==> config.mk <==
export PLATFORM = ihp-sg13g2
export DESIGN_NAME = symbol_seq_tx
export DESIGN_NICKNAME = d
export VERILOG_FILES = /design/src/rtl/symbol_seq_tx.sv
export SDC_FILE = /design/constraint.sdc
export NUM_CORES = 1
export LEC_CHECK = 0
export ABC_CLOCK_PERIOD_IN_PS = 1600
export BUFFER_PORTS_ARGS = -buffer_cell sg13g2_buf_2
export CORE_MARGIN = 35
export CORE_UTILIZATION = 58
export DETAILED_ROUTE_END_ITERATION = 7
export MAX_ROUTING_LAYER = Metal4
export PLACE_DENSITY = 0.82
export SYNTH_ARGS = -nofsm -noshare
export SYNTH_HDL_FRONTEND = slang
export SYNTH_SLANG_ARGS = --single-unit
==> constraint.sdc <==
create_clock -name clk -period 1.6 [get_ports clk]
set_input_delay 0.32 -clock clk [delete_from_list [all_inputs] [get_ports clk]]
set_output_delay 0.32 -clock clk [all_outputs]
set_load 0.05 [all_outputs]
==> src/rtl/symbol_seq_tx.sv <==
// Frame transmitter for the two-bit symbol interface: clears the downstream
// detector, plays out up to MAX_SYM symbols, then captures the detector's o1.
module symbol_seq_tx #(
  parameter int MAX_SYM = 8,
  parameter int DIV_W   = 8
) (
  input  logic                   clk,
  input  logic                   rst,
  input  logic                   load_valid,
  output logic                   load_ready,
  input  logic [2*MAX_SYM-1:0]   load_syms,
  input  logic [3:0]             load_len,
  input  logic [DIV_W-1:0]       load_div,
  output logic                   det_rst,
  output logic                   i1,
  output logic                   i2,
  input  logic                   o1,
  output logic                   busy,
  output logic                   done,
  output logic                   result
);

  localparam int IDX_W = $clog2(MAX_SYM) + 1;

  typedef enum logic [2:0] {IDLE, CLEAR, SEND, SETTLE, DONE} state_t;

  state_t               state;
  logic [2*MAX_SYM-1:0] syms_sh;
  logic [2*MAX_SYM-1:0] syms_next;
  logic [IDX_W-1:0]     len_q;
  logic [IDX_W-1:0]     idx;
  logic [IDX_W-1:0]     len_clamped;
  logic [DIV_W-1:0]     div_q;
  logic [DIV_W-1:0]     hold;
  logic                 phase;

  always_comb begin
    len_clamped = IDX_W'(MAX_SYM);
    if (int'(load_len) <= MAX_SYM) len_clamped = IDX_W'(load_len);
  end

  // The current symbol always sits in the low two bits of the shift register.
  assign syms_next  = syms_sh >> 2;
  assign load_ready = (state == IDLE);
  assign busy       = (state != IDLE);

  always_ff @(posedge clk) begin
    if (rst) begin
      state   <= IDLE;
      det_rst <= 1'b1;
      i1      <= 1'b0;
      i2      <= 1'b0;
      done    <= 1'b0;
      result  <= 1'b0;
      syms_sh <= '0;
      len_q   <= '0;
      div_q   <= '0;
      idx     <= '0;
      hold    <= '0;
      phase   <= 1'b0;
    end else begin
      case (state)
        IDLE: begin
          det_rst <= 1'b0;
          {i1, i2} <= 2'b00;
          done    <= 1'b0;
          if (load_valid) begin
            syms_sh <= load_syms;
            len_q   <= len_clamped;
            div_q   <= load_div;
            phase   <= 1'b0;
            det_rst <= 1'b1;
            state   <= CLEAR;
          end
        end
        CLEAR: begin
          if (!phase) begin
            phase <= 1'b1;
          end else begin
            phase   <= 1'b0;
            det_rst <= 1'b0;
            hold    <= '0;
            idx     <= '0;
            if (len_q == '0) begin
              state <= SETTLE;
            end else begin
              {i1, i2} <= syms_sh[1:0];
              state    <= SEND;
            end
          end
        end
        SEND: begin
          if (hold == div_q) begin
            hold <= '0;
            if (idx == len_q - IDX_W'(1)) begin
              {i1, i2} <= 2'b00;
              state    <= SETTLE;
            end else begin
              idx      <= idx + IDX_W'(1);
              syms_sh  <= syms_next;
              {i1, i2} <= syms_next[1:0];
            end
          end else begin
            hold <= hold + DIV_W'(1);
          end
        end
        SETTLE: begin
          // o1 is sampled on the edge closing the second settle cycle.
          if (!phase) begin
            phase <= 1'b1;
          end else begin
            phase  <= 1'b0;
            result <= o1;
            done   <= 1'b1;
            state  <= DONE;
          end
        end
        DONE: begin
          done  <= 1'b0;
          state <= IDLE;
        end
        default: state <= IDLE;
      endcase
    end
  end

endmodule

**Yosys cells after proc, flatten, opt, wreduce, memory -nomap -nowiden**

Cells that the tools add are included.

- Bits in registers: 49
- Input port bits: 32
- Output and inout bits: 7
- Word-level logic and storage cells: 87

- $add $sub $neg: 3
- $lt $le $gt $ge: 1
- Equality and inequality tests: 13
- Mux-type cells: 37
- Reductions and logical operators: 21

Operator list:

| operator | count |
|---|---|
| 16-bit 2-to-1 mux | 3 |
| 16-bit case mux with 2 select lines | 1 |
| 4-bit 2-to-1 mux | 4 |
| 8-bit 2-to-1 mux | 2 |
| 8-bit case mux with 2 select lines | 1 |
| 3-bit 2-to-1 mux | 5 |
| 1-bit 2-to-1 mux | 14 |
| 2-bit inequality test (second input constant) | 7 |
| 3-bit case mux with 4 select lines | 1 |
| 2-bit AND reduction | 6 |
| 4-bit AND reduction | 3 |
| 2-bit nonzero test | 5 |
| 8-bit by 1-bit adder with 8-bit output (second input constant) | 1 |
| 8-bit equality test | 1 |
| 4-bit case mux with 2 select lines | 1 |
| 3-bit by 2-bit equality test with 1-bit output (second input constant) | 2 |
| 1-bit case mux with 2 select lines | 3 |
| 1-bit case mux with 3 select lines | 2 |
| 3-bit nonzero test | 2 |
| 5-bit AND reduction | 1 |
| 4-bit by 1-bit adder with 4-bit output (second input constant) | 1 |
| 4-bit equality test | 1 |
| 4-bit less-or-equal comparator (second input constant) | 1 |
| 4-bit zero test | 1 |
| 5 further kinds | 6 |

**Logic depth before layout (Yosys ltp)**

Gate-level depths: netlist of the first run.

- Depth in word-level cells: 5
- Depth in mapped cells: 9
- Mapped depth without buffers: 6

**Worst setup path after synthesis of the first run**

OpenSTA, ideal clock, no wires.

- Path type: reg2out
- Start point: register state[1]
- End point: output port busy
- Arrival: 1281 ps
- Data required time: 1280 ps
- Setup slack: -1 ps
- Cell stages (with the launch flop): 4
- Buffers on the path: 1
- Cells stage by stage: dfrbpq_1 > buf_2 > nor3_1 > inv_1

- Word-level cells in the longest chain between the ends: 1

RTL lines:

| what | RTL line | text |
|---|---|---|
| start: declaration | 27 | `state_t state;` |
| start signal: assignment | 49 | `state <= IDLE;` |
| start signal: assignment | 73 | `state <= CLEAR;` |
| start signal: assignment | 85 | `state <= SETTLE;` |
| 3-bit nonzero test | 45 | `assign busy = (state != IDLE);` |
| end: declaration | 18 | `output logic busy,` |

No other way between the ends.

**Worst setup path after layout of the first run**

- Start point: register idx[2]
- End point: register syms_sh[14]

- Word-level cells in the longest chain between the ends: 3

RTL lines:

| what | RTL line | text |
|---|---|---|
| start: declaration | 31 | `logic [IDX_W-1:0] idx;` |
| start signal: assignment | 99 | `idx <= idx + IDX_W'(1);` |
| 4-bit equality test | 95 | `if (idx == len_q - IDX_W'(1)) begin` |
| 2-bit inequality test (no line) | n/a |  |
| 4-bit AND reduction (no line) | n/a |  |
| end signal: assignment | 68 | `syms_sh <= load_syms;` |
| end signal: assignment | 100 | `syms_sh <= syms_next;` |
| end: declaration | 28 | `logic [2*MAX_SYM-1:0] syms_sh;` |

No other way between the ends.
A chain may end at the register's enable or synchronous reset.

==> reports/summary.log, run 1 <==
[outcome] run status complete, no violations
[synthesis] most instantiated library cell after synthesis sg13g2_nand2_1
[sta] aggregate negative setup slack 0 ns
[cells_and_area] share of cells above drive strength 1 13.0%
[clocking] maximum clock insertion buffer count 2
[synthesis] proportion of synthesized chip area in sequential cells 47.1%
[cells_and_area] final-layout fill cell count 427
[routing] post-detailed-route wirelength per cell 21.5 microns
[floorplanning] tap cells 0
[critical_path] type of origin of the critical path register
[grt] maximum number of pins on one net before global-route repair 9
[grt] global route hottest layer Metal2
[place] quantity of I/O buffers inserted on ports 38
[floorplanning] IO Count 39
[floorplanning] starting density of the core 60.0%
[clocking] TritonCTS Buffers 9
[sta] post-layout min period 1.45 ns
[floorplanning] Die W 164 microns
[routing] first-pass detailed-route iteration total 5
[grt] global-route congestion overflow total 0
[clocking] Clk pin slew, worst setup/hold paths 0.05 ns
[cells_and_area] Layout Area Growth over Synthesis 15.7%
[critical_path] R2R setup slack 0.15 ns
[power] power share of the sequential group 68.8%
[clocking] number of H-tree levels 3
[grt] Metal3 layer usage reported by global route 7.05%
[sta] hold slack 0.250 ns
[power] total leakage power 0.186 uW
[critical_path] kind of capture point of the worst setup path register
[synthesis] dominant cell type by area after synthesis sg13g2_dfrbpq_1
[sta] transition at the pin with the smallest max-transition slack 0.295 ns
[routing] remaining design rule violation count 0
[place] gp weighted congestion 0.609
[grt] GRT Metal4 Usage 0%
[critical_path] cell with the largest stage delay on the worst path sg13g2_dfrbpq_1
[sta] worst-case clock skew 0.00482 ns
[grt] initial antenna violation count 0
[routing] via/cell ratio 5.33
[sta] final max-slew violation count 0
[routing] total via count in the routed design 2262
[critical_path] worst setup path category register to register
[sta] count of endpoints failing setup in the final report 0
[clocking] clock tree from TritonCTS done
[sta] unrepaired setup endpoints after global routing no
[sta] share of the clock period used by the worst path after layout 90.8%
[power] Combinational Power Share 11.9%
[grt] vias in the first global route 2361
[floorplanning] core region area 8490 sq um
[critical_path] cell breakdown of the critical path xnor2_1, mux2_1, o21ai_1, nand3_1, nand3_1, buf_1, mux2_1
[synthesis] Yosys top cell area share 47.1%
[floorplanning] die area 26800 sq um
[synthesis] Synth area leaders sg13g2_dfrbpq_1 47%, sg13g2_nand2_1 9.7%, sg13g2_a21oi_1 8.0%
[clocking] clock tree root driver cell sg13g2_buf_4
[routing] WL final 9110 microns
[power] largest vdd supply drop 3.43 mV
[synthesis] number of warning messages in the yosys log 1
[floorplanning] # rows 24
[power] cell-internal power 2090 uW
[critical_path] signal arrival time at the worst endpoint 1.57 ns
[sta] max-slew headroom at the worst pin 88.2%
[power] net switching component of the power 470 uW
[flow_run] Max Cap Viol 0
[synthesis] Cell variety after synth 30
[routing] antenna-violating nets left 0
[place] sum of net half-perimeters after detailed placement 7310 microns
[clocking] clock latency of the later-clocked register in the worst-skew pair 0.23 ns
[floorplanning] floorplan die height 164 microns
[synthesis] leading post-synthesis cells by instance count 68 x sg13g2_nand2_1, 49 x sg13g2_dfrbpq_1, 45 x sg13g2_a21oi_1
[critical_path] worst stage delay on the critical path 0.23 ns
[synthesis] cell area after synthesis 5090 sq um
[grt] GRT Metal2 Usage 12.9%
[cells_and_area] total inserted antenna cells 0
[routing] number of violations reported at the end of detailed-routing iteration 0 76
[place] worst slack at placement 0.172 ns
[hold_path] path category of the worst min-delay check input port to register
[cells_and_area] Final nets 451
[sta] final hold vios 0
[synthesis] flip-flop and latch count after synthesis 49
[synthesis] average footprint of a synthesized cell 16.0 sq um
[sta] pins over their fanout limit 0
[grt] wire length of the first global-routing pass 14700 microns
[clocking] number of clock sinks seen by CTS 49
[clocking] number of buffers inserted by hold repair at cts 0
[critical_path] maximum fanout along the worst path 7
[sta] fmax 0.688 GHz
[power] clock share of power 19.3%
[power] switching part of the total power 18.4%
[synthesis] cells after synthesis 319
[power] P per Cell Area 434 nW/um^2
[sta] slack of the critical path 0.146 ns
[grt] Global Route Usage Sum 6.68%
[synthesis] commonest register cell after synthesis sg13g2_dfrbpq_1
[critical_path] Required @ worst endpoint 1.72 ns
[worst max-delay path: cells and delay by family, from the launching register on]
| kind | cells | cell delay (ns) |
|---|---|---|
| and+or+nand+nor | 2 | 0.20 |
| AOI/OAI and AO/OA | 1 | 0.15 |
| buffers and inverters | 1 | 0.21 |
| xor gates and xnor gates | 1 | 0.15 |
| DFF | 1 | 0.23 |
| muxes | 2 | 0.40 |
[through the flow]
| stage | instances | utilization, % | power, uW | cell area [sq um] |
|---|---|---|---|---|
| after floorplan | 367 | - | 2010 | 5450 |
| after global placement | 408 | 67.4 | 2080 | 5720 |
| after detailed placement | 408 | 67.4 | 2090 | 5720 |
| after CTS | 424 | 69.4 | 2580 | 5890 |
| after global routing | 424 | 69.4 | 2670 | 5890 |
| final | 424 | 69.4 | 2560 | 5890 |
[state kept, by name, summed over array words and instances, names as in the netlist]
| signal | cells |
|---|---|
| done | 1 |
| i1 | 1 |
| idx | 4 |
| i2 | 1 |
| syms_sh | 16 |
| hold | 8 |
| state | 3 |
| det_rst | 1 |
| div_q | 8 |
| phase | 1 |
| len_q | 4 |
| result | 1 |
[power by group through the flow]
stage	Sequential (uW)	Clock [uW]	Combinational, uW
floorplan	1790	0	226
global placement	1780	0	296
detailed placement	1780	0	302
CTS	1760	513	303
global route	1760	569	335
finish	1760	495	303
[per-layer routing]
metal | routed length, microns | share of wire (%)
Metal2 | 5150 | 57
Metal3 | 3700 | 41
Metal4 | 249 | 2.7
Metal5 | 0 | 0
[cell type report]
class                      instances  area (sq um)  area share [%]
sequential                        49          2400            40.7
clock inverter                     7          38.1           0.646
clock buffer                       9           131            2.22
timing repair buffer              61           515            8.74
tie                               49           356            6.03
multi-input combinational        244          2430            41.2
inverter                           5          27.2           0.462
[cells in the final DEF, fill, tap and decap left out, types with 3 or more instances in the layout]
cell type and count:
sg13g2_a21o_1 5, sg13g2_a21oi_1 45, sg13g2_a22oi_1 3, sg13g2_and2_1 6, sg13g2_buf_1 21, sg13g2_buf_2 40
sg13g2_buf_4 9, sg13g2_dfrbpq_1 49, sg13g2_inv_1 12, sg13g2_mux2_1 19, sg13g2_nand2_1 68, sg13g2_nand2_2 3
sg13g2_nand2b_1 5, sg13g2_nand3_1 7, sg13g2_nand3b_1 3, sg13g2_nand4_1 3, sg13g2_nor2_1 13, sg13g2_nor2b_1 22
sg13g2_nor3_1 9, sg13g2_o21ai_1 8, sg13g2_tiehi 49, sg13g2_xnor2_1 4, sg13g2_xor2_1 10
[cells by family after synthesis]
kind of cell,Yosys count,synth area share (%)
AOI/OAI and AO/OA,63,11.9
xor gates and xnor gates,14,3.99
buffers and inverters,25,5.24
DFF,49,47.1
muxes,19,6.77
other,1,0.142
and+or+nand+nor,148,24.9
[path summary, 6_finish.rpt]
check | startpoint | end | cells after the start
min | load_div[4] | div_q[4] | 3
max reg2reg | idx[2] | syms_sh[14] | 7
min reg2reg | div_q[3] | div_q[3] | 2
max | idx[2] | syms_sh[14] | 7
[timing repair]
item | CTS | global route
setup endpoints to repair | 0 | 4
setup buffers | 0 | 0
resized for setup | 0 | 1
Note: power is estimated with default switching activity, not from simulation.
==> run 2: changes to the inputs <==
ABC_AREA = 1   (was default)
CORE_MARGIN = 20   (was 35)
CORE_UTILIZATION = 50   (was 58)
PLACE_DENSITY = 0.72   (was 0.82)
==> run 2 against run 1 <==
  * Die area down 26%
  * Combinational power grew to 5.0 times the previous value
  * Design area grew 1.5%
  * First-iteration DRC count rose by 43%
  * Maximum frequency is 2.2% higher
  * Flip-flop and latch count unchanged
  * Global-route usage grew 2.2 points
  * Worst hold slack worse by 0.0015 ns
  * Core utilization is 6.3 points lower
  * Via count increased by 5.4%
==> reports/summary.log, run 2 <==
[clocking] clock tree from TritonCTS done
[clocking] clock tree root driver cell sg13g2_buf_4
[place] gp weighted congestion 0.622 [+2.1%]
[routing] total via count in the routed design 2384 [+5.4%]
[cells_and_area] Final nets 505 [+12%]
[sta] share of the clock period used by the worst path after layout 88.8% [-2.0 points]
[cells_and_area] Regs by FF count syms_sh: 16 flops, div_q: 8 flops, hold: 8 flops
[clocking] number of clock sinks seen by CTS 49 [unchanged]
[critical_path] worst setup path category register to register
[power] largest vdd supply drop 9.04 mV [+160%]
[floorplanning] core region area 9480 sq um [+12%]
[sta] pins over their fanout limit 0 [unchanged]
[grt] wire length of the first global-routing pass 14200 microns [-2.9%]
[cells_and_area] core utilization of the finished layout 63.1% [-6.3 points]
[synthesis] number of warning messages in the yosys log 1 [unchanged]
[floorplanning] tap cells 0 [unchanged]
[power] net switching component of the power 1340 uW [+180%]
[critical_path] number of cells on the worst reg-to-reg path 10 [+3]
[synthesis] Synth area leaders sg13g2_dfrbpq_1 47%, sg13g2_nand2_1 11%, sg13g2_nor2_1 6.3%
[routing] number of violations reported at the end of detailed-routing iteration 0 109 [+43%]
[cells_and_area] Layout Area Growth over Synthesis 17.9%
[grt] global-route congestion overflow total 0 [unchanged]
[synthesis] Cell variety after synth 25 [-17%]
[synthesis] cell area after synthesis 5080 sq um [-0.36%]
[cells_and_area] leading cell type in the layout, fill and taps excluded sg13g2_nand2_1
[power] Combinational Power Share 36.7% [+25 points]
[synthesis] main combinational cell family by area after synthesis simple AND/OR/NAND/NOR gates
[floorplanning] die area 19800 sq um [-26%]
[synthesis] commonest register cell after synthesis sg13g2_dfrbpq_1
[sta] worst-case clock skew 0.00570 ns [+0.000888 ns]
[cells_and_area] share of cells above drive strength 1 15.9% [+2.9 points]
[cells_and_area] register with the highest flop count syms_sh
[cells_and_area] commonest cells after routing, fill and taps aside 74 x sg13g2_nand2_1, 50 x sg13g2_inv_1, 49 x sg13g2_dfrbpq_1, 49 x sg13g2_tiehi, 44 x sg13g2_nor2_1
[power] P per Cell Area 694 nW/um^2 [+60%]
[routing] via/cell ratio 4.99 [-6.5%]
[critical_path] signal arrival time at the worst endpoint 1.55 ns [-0.02 ns]
[floorplanning] Die W 141 microns [-14%]
[clocking] TritonCTS Buffers 9 [unchanged]
[flow_run] Max Cap Viol 0 [unchanged]
[clocking] maximum clock insertion buffer count 2 [unchanged]
[clocking] Setup Buffers After CTS 0 [unchanged]
[synthesis] synthesized-area fraction occupied by ao, oa, aoi and oai cells 12.4% [+0.54 points]
[grt] maximum number of pins on one net before global-route repair 9 [unchanged]
[clocking] Clk pin slew, worst setup/hold paths 0.05 ns [about the same]
[synthesis] xor/xnor share of the synthesized area 4.00% [+0.014 points]
[synthesis] leading post-synthesis cells by instance count 74 x sg13g2_nand2_1, 49 x sg13g2_dfrbpq_1, 44 x sg13g2_nor2_1
[floorplanning] # rows 25 [+4.2%]
[floorplanning] floorplan die height 141 microns [-14%]
[cells_and_area] final-layout fill cell count 532 [+25%]
[critical_path] cell breakdown of the critical path nor2_2, nand3_1, nand3b_1, nand2_2, nand2_2, nand2_2, a21oi_2, buf_1, nand2_2, nor2b_1
[routing] first-pass detailed-route iteration total 5 [unchanged]
[synthesis] post-synthesis share of cell area spent on and, or, nand and nor gates 28.8% [+4.0 points]
[floorplanning] starting density of the core 53.6% [-6.4 points]
[place] sum of net half-perimeters after detailed placement 6970 microns [-4.6%]
[synthesis] Yosys top cell area share 47.3% [+0.17 points]
[critical_path] reg2reg end syms_sh[2]
[synthesis] flip-flop and latch count after synthesis 49 [unchanged]
[synthesis] proportion of synthesized chip area in sequential cells 47.3% [+0.17 points]
[sta] count of endpoints failing setup in the final report 0 [unchanged]
[sta] transition at the pin with the smallest max-transition slack 0.226 ns [-0.0686 ns]
[synthesis] dominant cell type by area after synthesis sg13g2_dfrbpq_1
[cells_and_area] total inserted antenna cells 0 [unchanged]
[critical_path] kind of capture point of the worst setup path register
[sta] max-slew headroom at the worst pin 91.0% [+2.7 points]
[critical_path] Required @ worst endpoint 1.72 ns [about the same]
[clocking] clock latency of the later-clocked register in the worst-skew pair 0.24 ns [about the same]
[sta] fmax 0.703 GHz [+2.2%]
[critical_path] capture point of the worst path syms_sh[2]
[synthesis] most instantiated library cell after synthesis sg13g2_nand2_1
[outcome] run status complete, no violations
[critical_path] cell with the largest stage delay on the worst path sg13g2_dfrbpq_1
[cells_and_area] multi-input gate area in the final layout 2300 sq um [-5.3%]
[critical_path] worst stage delay on the critical path 0.22 ns [about the same]
[clocking] number of H-tree levels 3 [unchanged]
[power] cell-internal power 2820 uW [+35%]
[cells_and_area] flip-flop count of the largest register after layout 16 [unchanged]
[clocking] quantity of gates resized following cts 0 [unchanged]
[sta] final hold vios 0 [unchanged]
[grt] Global Route Usage Sum 8.86% [+2.2 points]
[cells_and_area] Sequential Area 2400 sq um [unchanged]
[critical_path] startpoint of the most critical setup path len_q[1]
[sta] unrepaired setup endpoints after global routing no
[place] quantity of I/O buffers inserted on ports 38 [unchanged]
[power] clock share of power 12.1% [-7.2 points]
[hold_path] Hold Path Depth 3 [unchanged]
[synthesis] fraction of synthesized area in multiplexers 0% [-6.8 points]
[routing] remaining design rule violation count 0 [unchanged]
[sta] final max-slew violation count 0 [unchanged]
[critical_path] maximum fanout along the worst path 7 [unchanged]
[floorplanning] IO Count 39 [unchanged]
[power] switching part of the total power 32.2% [+14 points]
[grt] vias in the first global route 2513 [+6.4%]
[power] total leakage power 0.237 uW [+28%]
[power] power share of the sequential group 51.2% [-18 points]
[grt] initial antenna violation count 0 [unchanged]
[routing] WL final 8670 microns [-4.8%]
[clocking] number of buffers inserted by hold repair at cts 0 [unchanged]
[routing] antenna-violating nets left 0 [unchanged]
[hold_path] path category of the worst min-delay check input port to register
[critical_path] Crit path top cell by count sg13g2_nand2_2
[sta] post-layout min period 1.42 ns [-0.0320 ns]
[critical_path] type of origin of the critical path register
[sta] aggregate negative setup slack 0 ns [unchanged]
[critical_path] origin of the critical flop-to-flop path len_q[1]
[critical_path] R2R setup slack 0.18 ns [+0.03 ns]
[synthesis] cells after synthesis 365 [+14%]
[synthesis] average footprint of a synthesized cell 13.9 sq um [-13%]
[routing] post-detailed-route wirelength per cell 18.1 microns [-16%]
## run 2: power by group through the flow
stage	logic, uW	clock network [uW]	registers (uW)
final	1520	503	2130
after global routing	1720	572	2140
after detailed placement	1530	0	2150
after global placement	1490	0	2150
after floorplan	1180	0	2170
after CTS	1540	525	2130
## run 2: per-layer routing
| layer | wire length (microns) | vias to the layer above | GRT usage, % |
|---|---|---|---|
| Metal1 | - | 1366 | - |
| Metal2 | 4850 | 985 | 16.7 |
| Metal3 | 3600 | 33 | 9.60 |
| Metal4 | 219 | 0 | 0 |
| Metal5 | 0 | - | - |
## run 2: cell families after synthesis
logic type	after synthesis
DFF	49
AOI/OAI and AO/OA	67
and+or+nand+nor	178
other	1
xor gates and xnor gates	14
buffers and inverters	56
## run 2: area by class of cell
cell class	count	area share, %
inverter	46	4.27
clock buffer	9	2.18
sequential	49	40.1
timing repair buffer	59	8.46
tie	49	5.94
multi-input combinational	259	38.4
clock inverter	7	0.637
## run 2: per-stage QoR
step           instance area (sq um)  setup WS, ns  hold WS [ns]  instances  total power [uW]
2_1_floorplan                   5430        0.0396         0.273        413              3340
3_3_place_gp                    5820         0.197         0.287        462              3640
3_5_place_dp                    5820         0.178         0.290        462              3680
4_1_cts                         5990         0.155         0.235        478              4190
5_1_grt                         5990       0.00217         0.234        478              4440
6_report                        5990         0.178         0.249        478              4160
## run 2: how the worst min path moves through the flow
| stage | start | endpoint | slack (ns) |
|---|---|---|---|
| 3_5_place_dp | div_q[2] | div_q[2] | 0.29 |
| 4_1_cts | o1 | result | 0.23 |
| 6_report | o1 | result | 0.25 |
| 2_1_floorplan | div_q[5] | div_q[5] | 0.27 |
| 3_3_place_gp | div_q[2] | div_q[2] | 0.29 |
| 5_1_grt | o1 | result | 0.23 |
## run 2: critical path, delay by kind of cell, from the launching register on
family	cells	cell delay (ns)
simple gates	8	0.73
flops	1	0.22
buf+inv	1	0.20
compound gates	1	0.18
==> run 3: changes to the inputs <==
CELL_PAD_IN_SITES_DETAIL_PLACEMENT = 0   (was default)
CELL_PAD_IN_SITES_GLOBAL_PLACEMENT = 2   (was default)
CORE_UTILIZATION = 37   (was 50)
PLACE_DENSITY = default   (was 0.72)
PLACE_DENSITY_LB_ADDON = 0.1   (was default)
REMOVE_ABC_BUFFERS = 1   (was default)
==> run 3 against run 2 <==
  * Global-route usage decreased by 1.2 points
  * Via count decreased by 0.84%
  * Design area increased by 0.21%
  * Non-clock buffer count increased by 2
  * Worst hold slack got worse by 0.0073 ns
  * Largest cell class unchanged
==> reports/summary.log, run 3 (synthesized netlist as in run 2, its figures left out) <==
[routing] total via count in the routed design 2364 [-0.84%]
[sta] transition at the pin with the smallest max-transition slack 0.207 ns [-0.0197 ns]
[flow_run] Max Cap Viol 0 [unchanged]
[power] total leakage power 0.462 uW [+95%]
[sta] unrepaired setup endpoints after global routing no
[critical_path] worst stage delay on the critical path 0.19 ns [-0.03 ns]
[sta] max-slew headroom at the worst pin 91.8% [+0.79 points]
[floorplanning] Die W 157 microns [+12%]
[routing] antenna-violating nets left 0 [unchanged]
[sta] fmax 0.718 GHz [+2.1%]
[floorplanning] floorplan die height 157 microns [+12%]
[place] quantity of I/O buffers inserted on ports 38 [unchanged]
[clocking] number of H-tree levels 3 [unchanged]
[cells_and_area] multi-input gate area in the final layout 2300 sq um [+0.16%]
[floorplanning] starting density of the core 38.4% [-15 points]
[routing] first-pass detailed-route iteration total 3 [-2]
[critical_path] Required @ worst endpoint 1.28 ns [-0.44 ns]
[power] power after layout 4210 uW [+1.2%]
[critical_path] maximum fanout along the worst path 5 [-2]
[place] sum of net half-perimeters after detailed placement 7120 microns [+2.1%]
[grt] wire length of the first global-routing pass 15100 microns [+6.3%]
[power] largest vdd supply drop 8.06 mV [-11%]
[clocking] clock tree root driver cell sg13g2_buf_4
[routing] Metal3 Routed Length 4430 microns [+23%]
[clocking] number of clock sinks seen by CTS 49 [unchanged]
[sta] count of endpoints failing setup in the final report 0 [unchanged]
[cells_and_area] share of cells above drive strength 1 16.0% [+0.14 points]
[sta] final max-slew violation count 0 [unchanged]
[sta] hold slack 0.241 ns [-0.00728 ns]
[critical_path] crit path buf inv count 3 [+2]
[sta] post-layout min period 1.39 ns [-0.0292 ns]
[clocking] Clk pin slew, worst setup/hold paths 0.05 ns [about the same]
[routing] sum of routed wire segments on Metal2 4720 microns [-2.8%]
[clocking] clock tree from TritonCTS done
[cells_and_area] Final nets 507 [+0.40%]
[cells_and_area] final-layout fill cell count 884 [+66%]
[place] Placed Cells 464 [+0.43%]
[cells_and_area] register with the highest flop count syms_sh
[critical_path] signal arrival time at the worst endpoint 1.07 ns [-0.48 ns]
[power] P per Cell Area 701 nW/um^2 [+1.0%]
[critical_path] cell breakdown of the critical path inv_1, nand2_1, nor2_1, inv_2, buf_2
[critical_path] R2R setup slack 0.26 ns [+0.08 ns]
[routing] number of violations reported at the end of detailed-routing iteration 0 97 [-11%]
[cells_and_area] Sequential Area 2400 sq um [unchanged]
[floorplanning] tap cells 0 [unchanged]
[critical_path] kind of capture point of the worst setup path output pin
[grt] global-route congestion overflow total 0 [unchanged]
[clocking] number of buffers inserted by hold repair at cts 0 [unchanged]
[sta] final hold vios 0 [unchanged]
[clocking] clock latency of the later-clocked register in the worst-skew pair 0.25 ns [about the same]
[sta] pins over their fanout limit 0 [unchanged]
[grt] vias in the first global route 2585 [+2.9%]
[critical_path] cell with the largest stage delay on the worst path sg13g2_dfrbpq_1
[routing] WL final 9200 microns [+6.1%]
[routing] via/cell ratio 4.93 [-1.3%]
[cells_and_area] leading cell type in the layout, fill and taps excluded sg13g2_nand2_1
[critical_path] type of origin of the critical path register
[place] gp weighted congestion 0.592 [-4.8%]
[routing] total length of routed Metal4 wires 49 microns [-78%]
[routing] post-detailed-route wirelength per cell 19.2 microns [+5.6%]
[clocking] TritonCTS Buffers 9 [unchanged]
[cells_and_area] Final Non-Filler Cells 480 [+0.42%]
[cells_and_area] Regs by FF count syms_sh: 16 flops, div_q: 8 flops, hold: 8 flops
[cells_and_area] total inserted antenna cells 0 [unchanged]
[grt] Global Route Usage Sum 7.66% [-1.2 points]
[critical_path] worst setup path category register to output pin
[floorplanning] core region area 13200 sq um [+40%]
[sta] share of the clock period used by the worst path after layout 87.0% [-1.8 points]
[grt] initial antenna violation count 0 [unchanged]
[cells_and_area] Layout Area Growth over Synthesis 18.2%
[cells_and_area] flip-flop count of the largest register after layout 16 [unchanged]
[routing] remaining design rule violation count 0 [unchanged]
[cells_and_area] commonest cells after routing, fill and taps aside 74 x sg13g2_nand2_1, 50 x sg13g2_inv_1, 49 x sg13g2_dfrbpq_1, 49 x sg13g2_tiehi, 43 x sg13g2_nor2_1
[critical_path] Worst path top cell family by delay buffers and inverters
[sta] worst-case clock skew 0.00510 ns [-0.000604 ns]
[floorplanning] IO Count 39 [unchanged]
[clocking] maximum clock insertion buffer count 2 [unchanged]
[outcome] run status complete, no violations
[grt] maximum number of pins on one net before global-route repair 9 [unchanged]
[floorplanning] # rows 30 [+20%]
[hold_path] path category of the worst min-delay check input port to register
[floorplanning] die area 24700 sq um [+25%]
[sta] aggregate negative setup slack 0 ns [unchanged]
run 3: changes by cell type in the layout (fill, tap and decap cells not counted), sizes merged:
| cell | previous run | this run |
|---|---|---|
| buf | 68 | 70 |
run 3: final timing paths:
path / startpoint / endpoint / cells after the start
max: state[1] / busy / 5
max reg2reg: hold[0] / syms_sh[4] / 10
min reg2reg: div_q[0] / div_q[0] / 2
min: o1 / result / 3
run 3: final cells by class:
class	count	share of cell area, %
tie cells	49	5.93
flip-flops and latches	49	40.0
clock inverters	7	0.635
repair buffers	61	8.59
inverters	46	4.26
multi-input cells	259	38.4
clock buffers	9	2.18
run 3: report_power, final:
group / switching (uW) / internal, uW
logic: 985 / 572
registers: 82.1 / 2040
clock network: 302 / 221
total: 1370 / 2840
run 3: tightest hold or removal path: cells and delay by family:
kind,cells,cell delay [ns]
buffers and inverters,2,0.09
AOI/OAI and AO/OA,1,0.05
run 3: repair_timing:
action | CTS | global route
gates resized for setup | 0 | 1
setup buffers | 0 | 0
setup endpoints to repair | 0 | 20
run 3: metal layers:
layer | vias to the layer above | track usage (%) | share of wire (%)
Metal4 | 0 | 0 | 0.53
Metal3 | 8 | 9.69 | 48
Metal5 | - | - | 0
Metal1 | 1374 | - | -
Metal2 | 982 | 12.7 | 51
run 3: through the flow:
| stage | worst slack [ns] | cell area (sq um) | util, % |
|---|---|---|---|
| 6_report | 0.208 | 6000 | 45.3 |
| 5_1_grt | 0.0821 | 6000 | 45.3 |
| 4_1_cts | 0.0587 | 5990 | 45.3 |
| 3_5_place_dp | 0.0756 | 5830 | 44.0 |
| 3_3_place_gp | 0.104 | 5830 | 44.0 |
| 2_1_floorplan | -0.287 | 5310 | - |
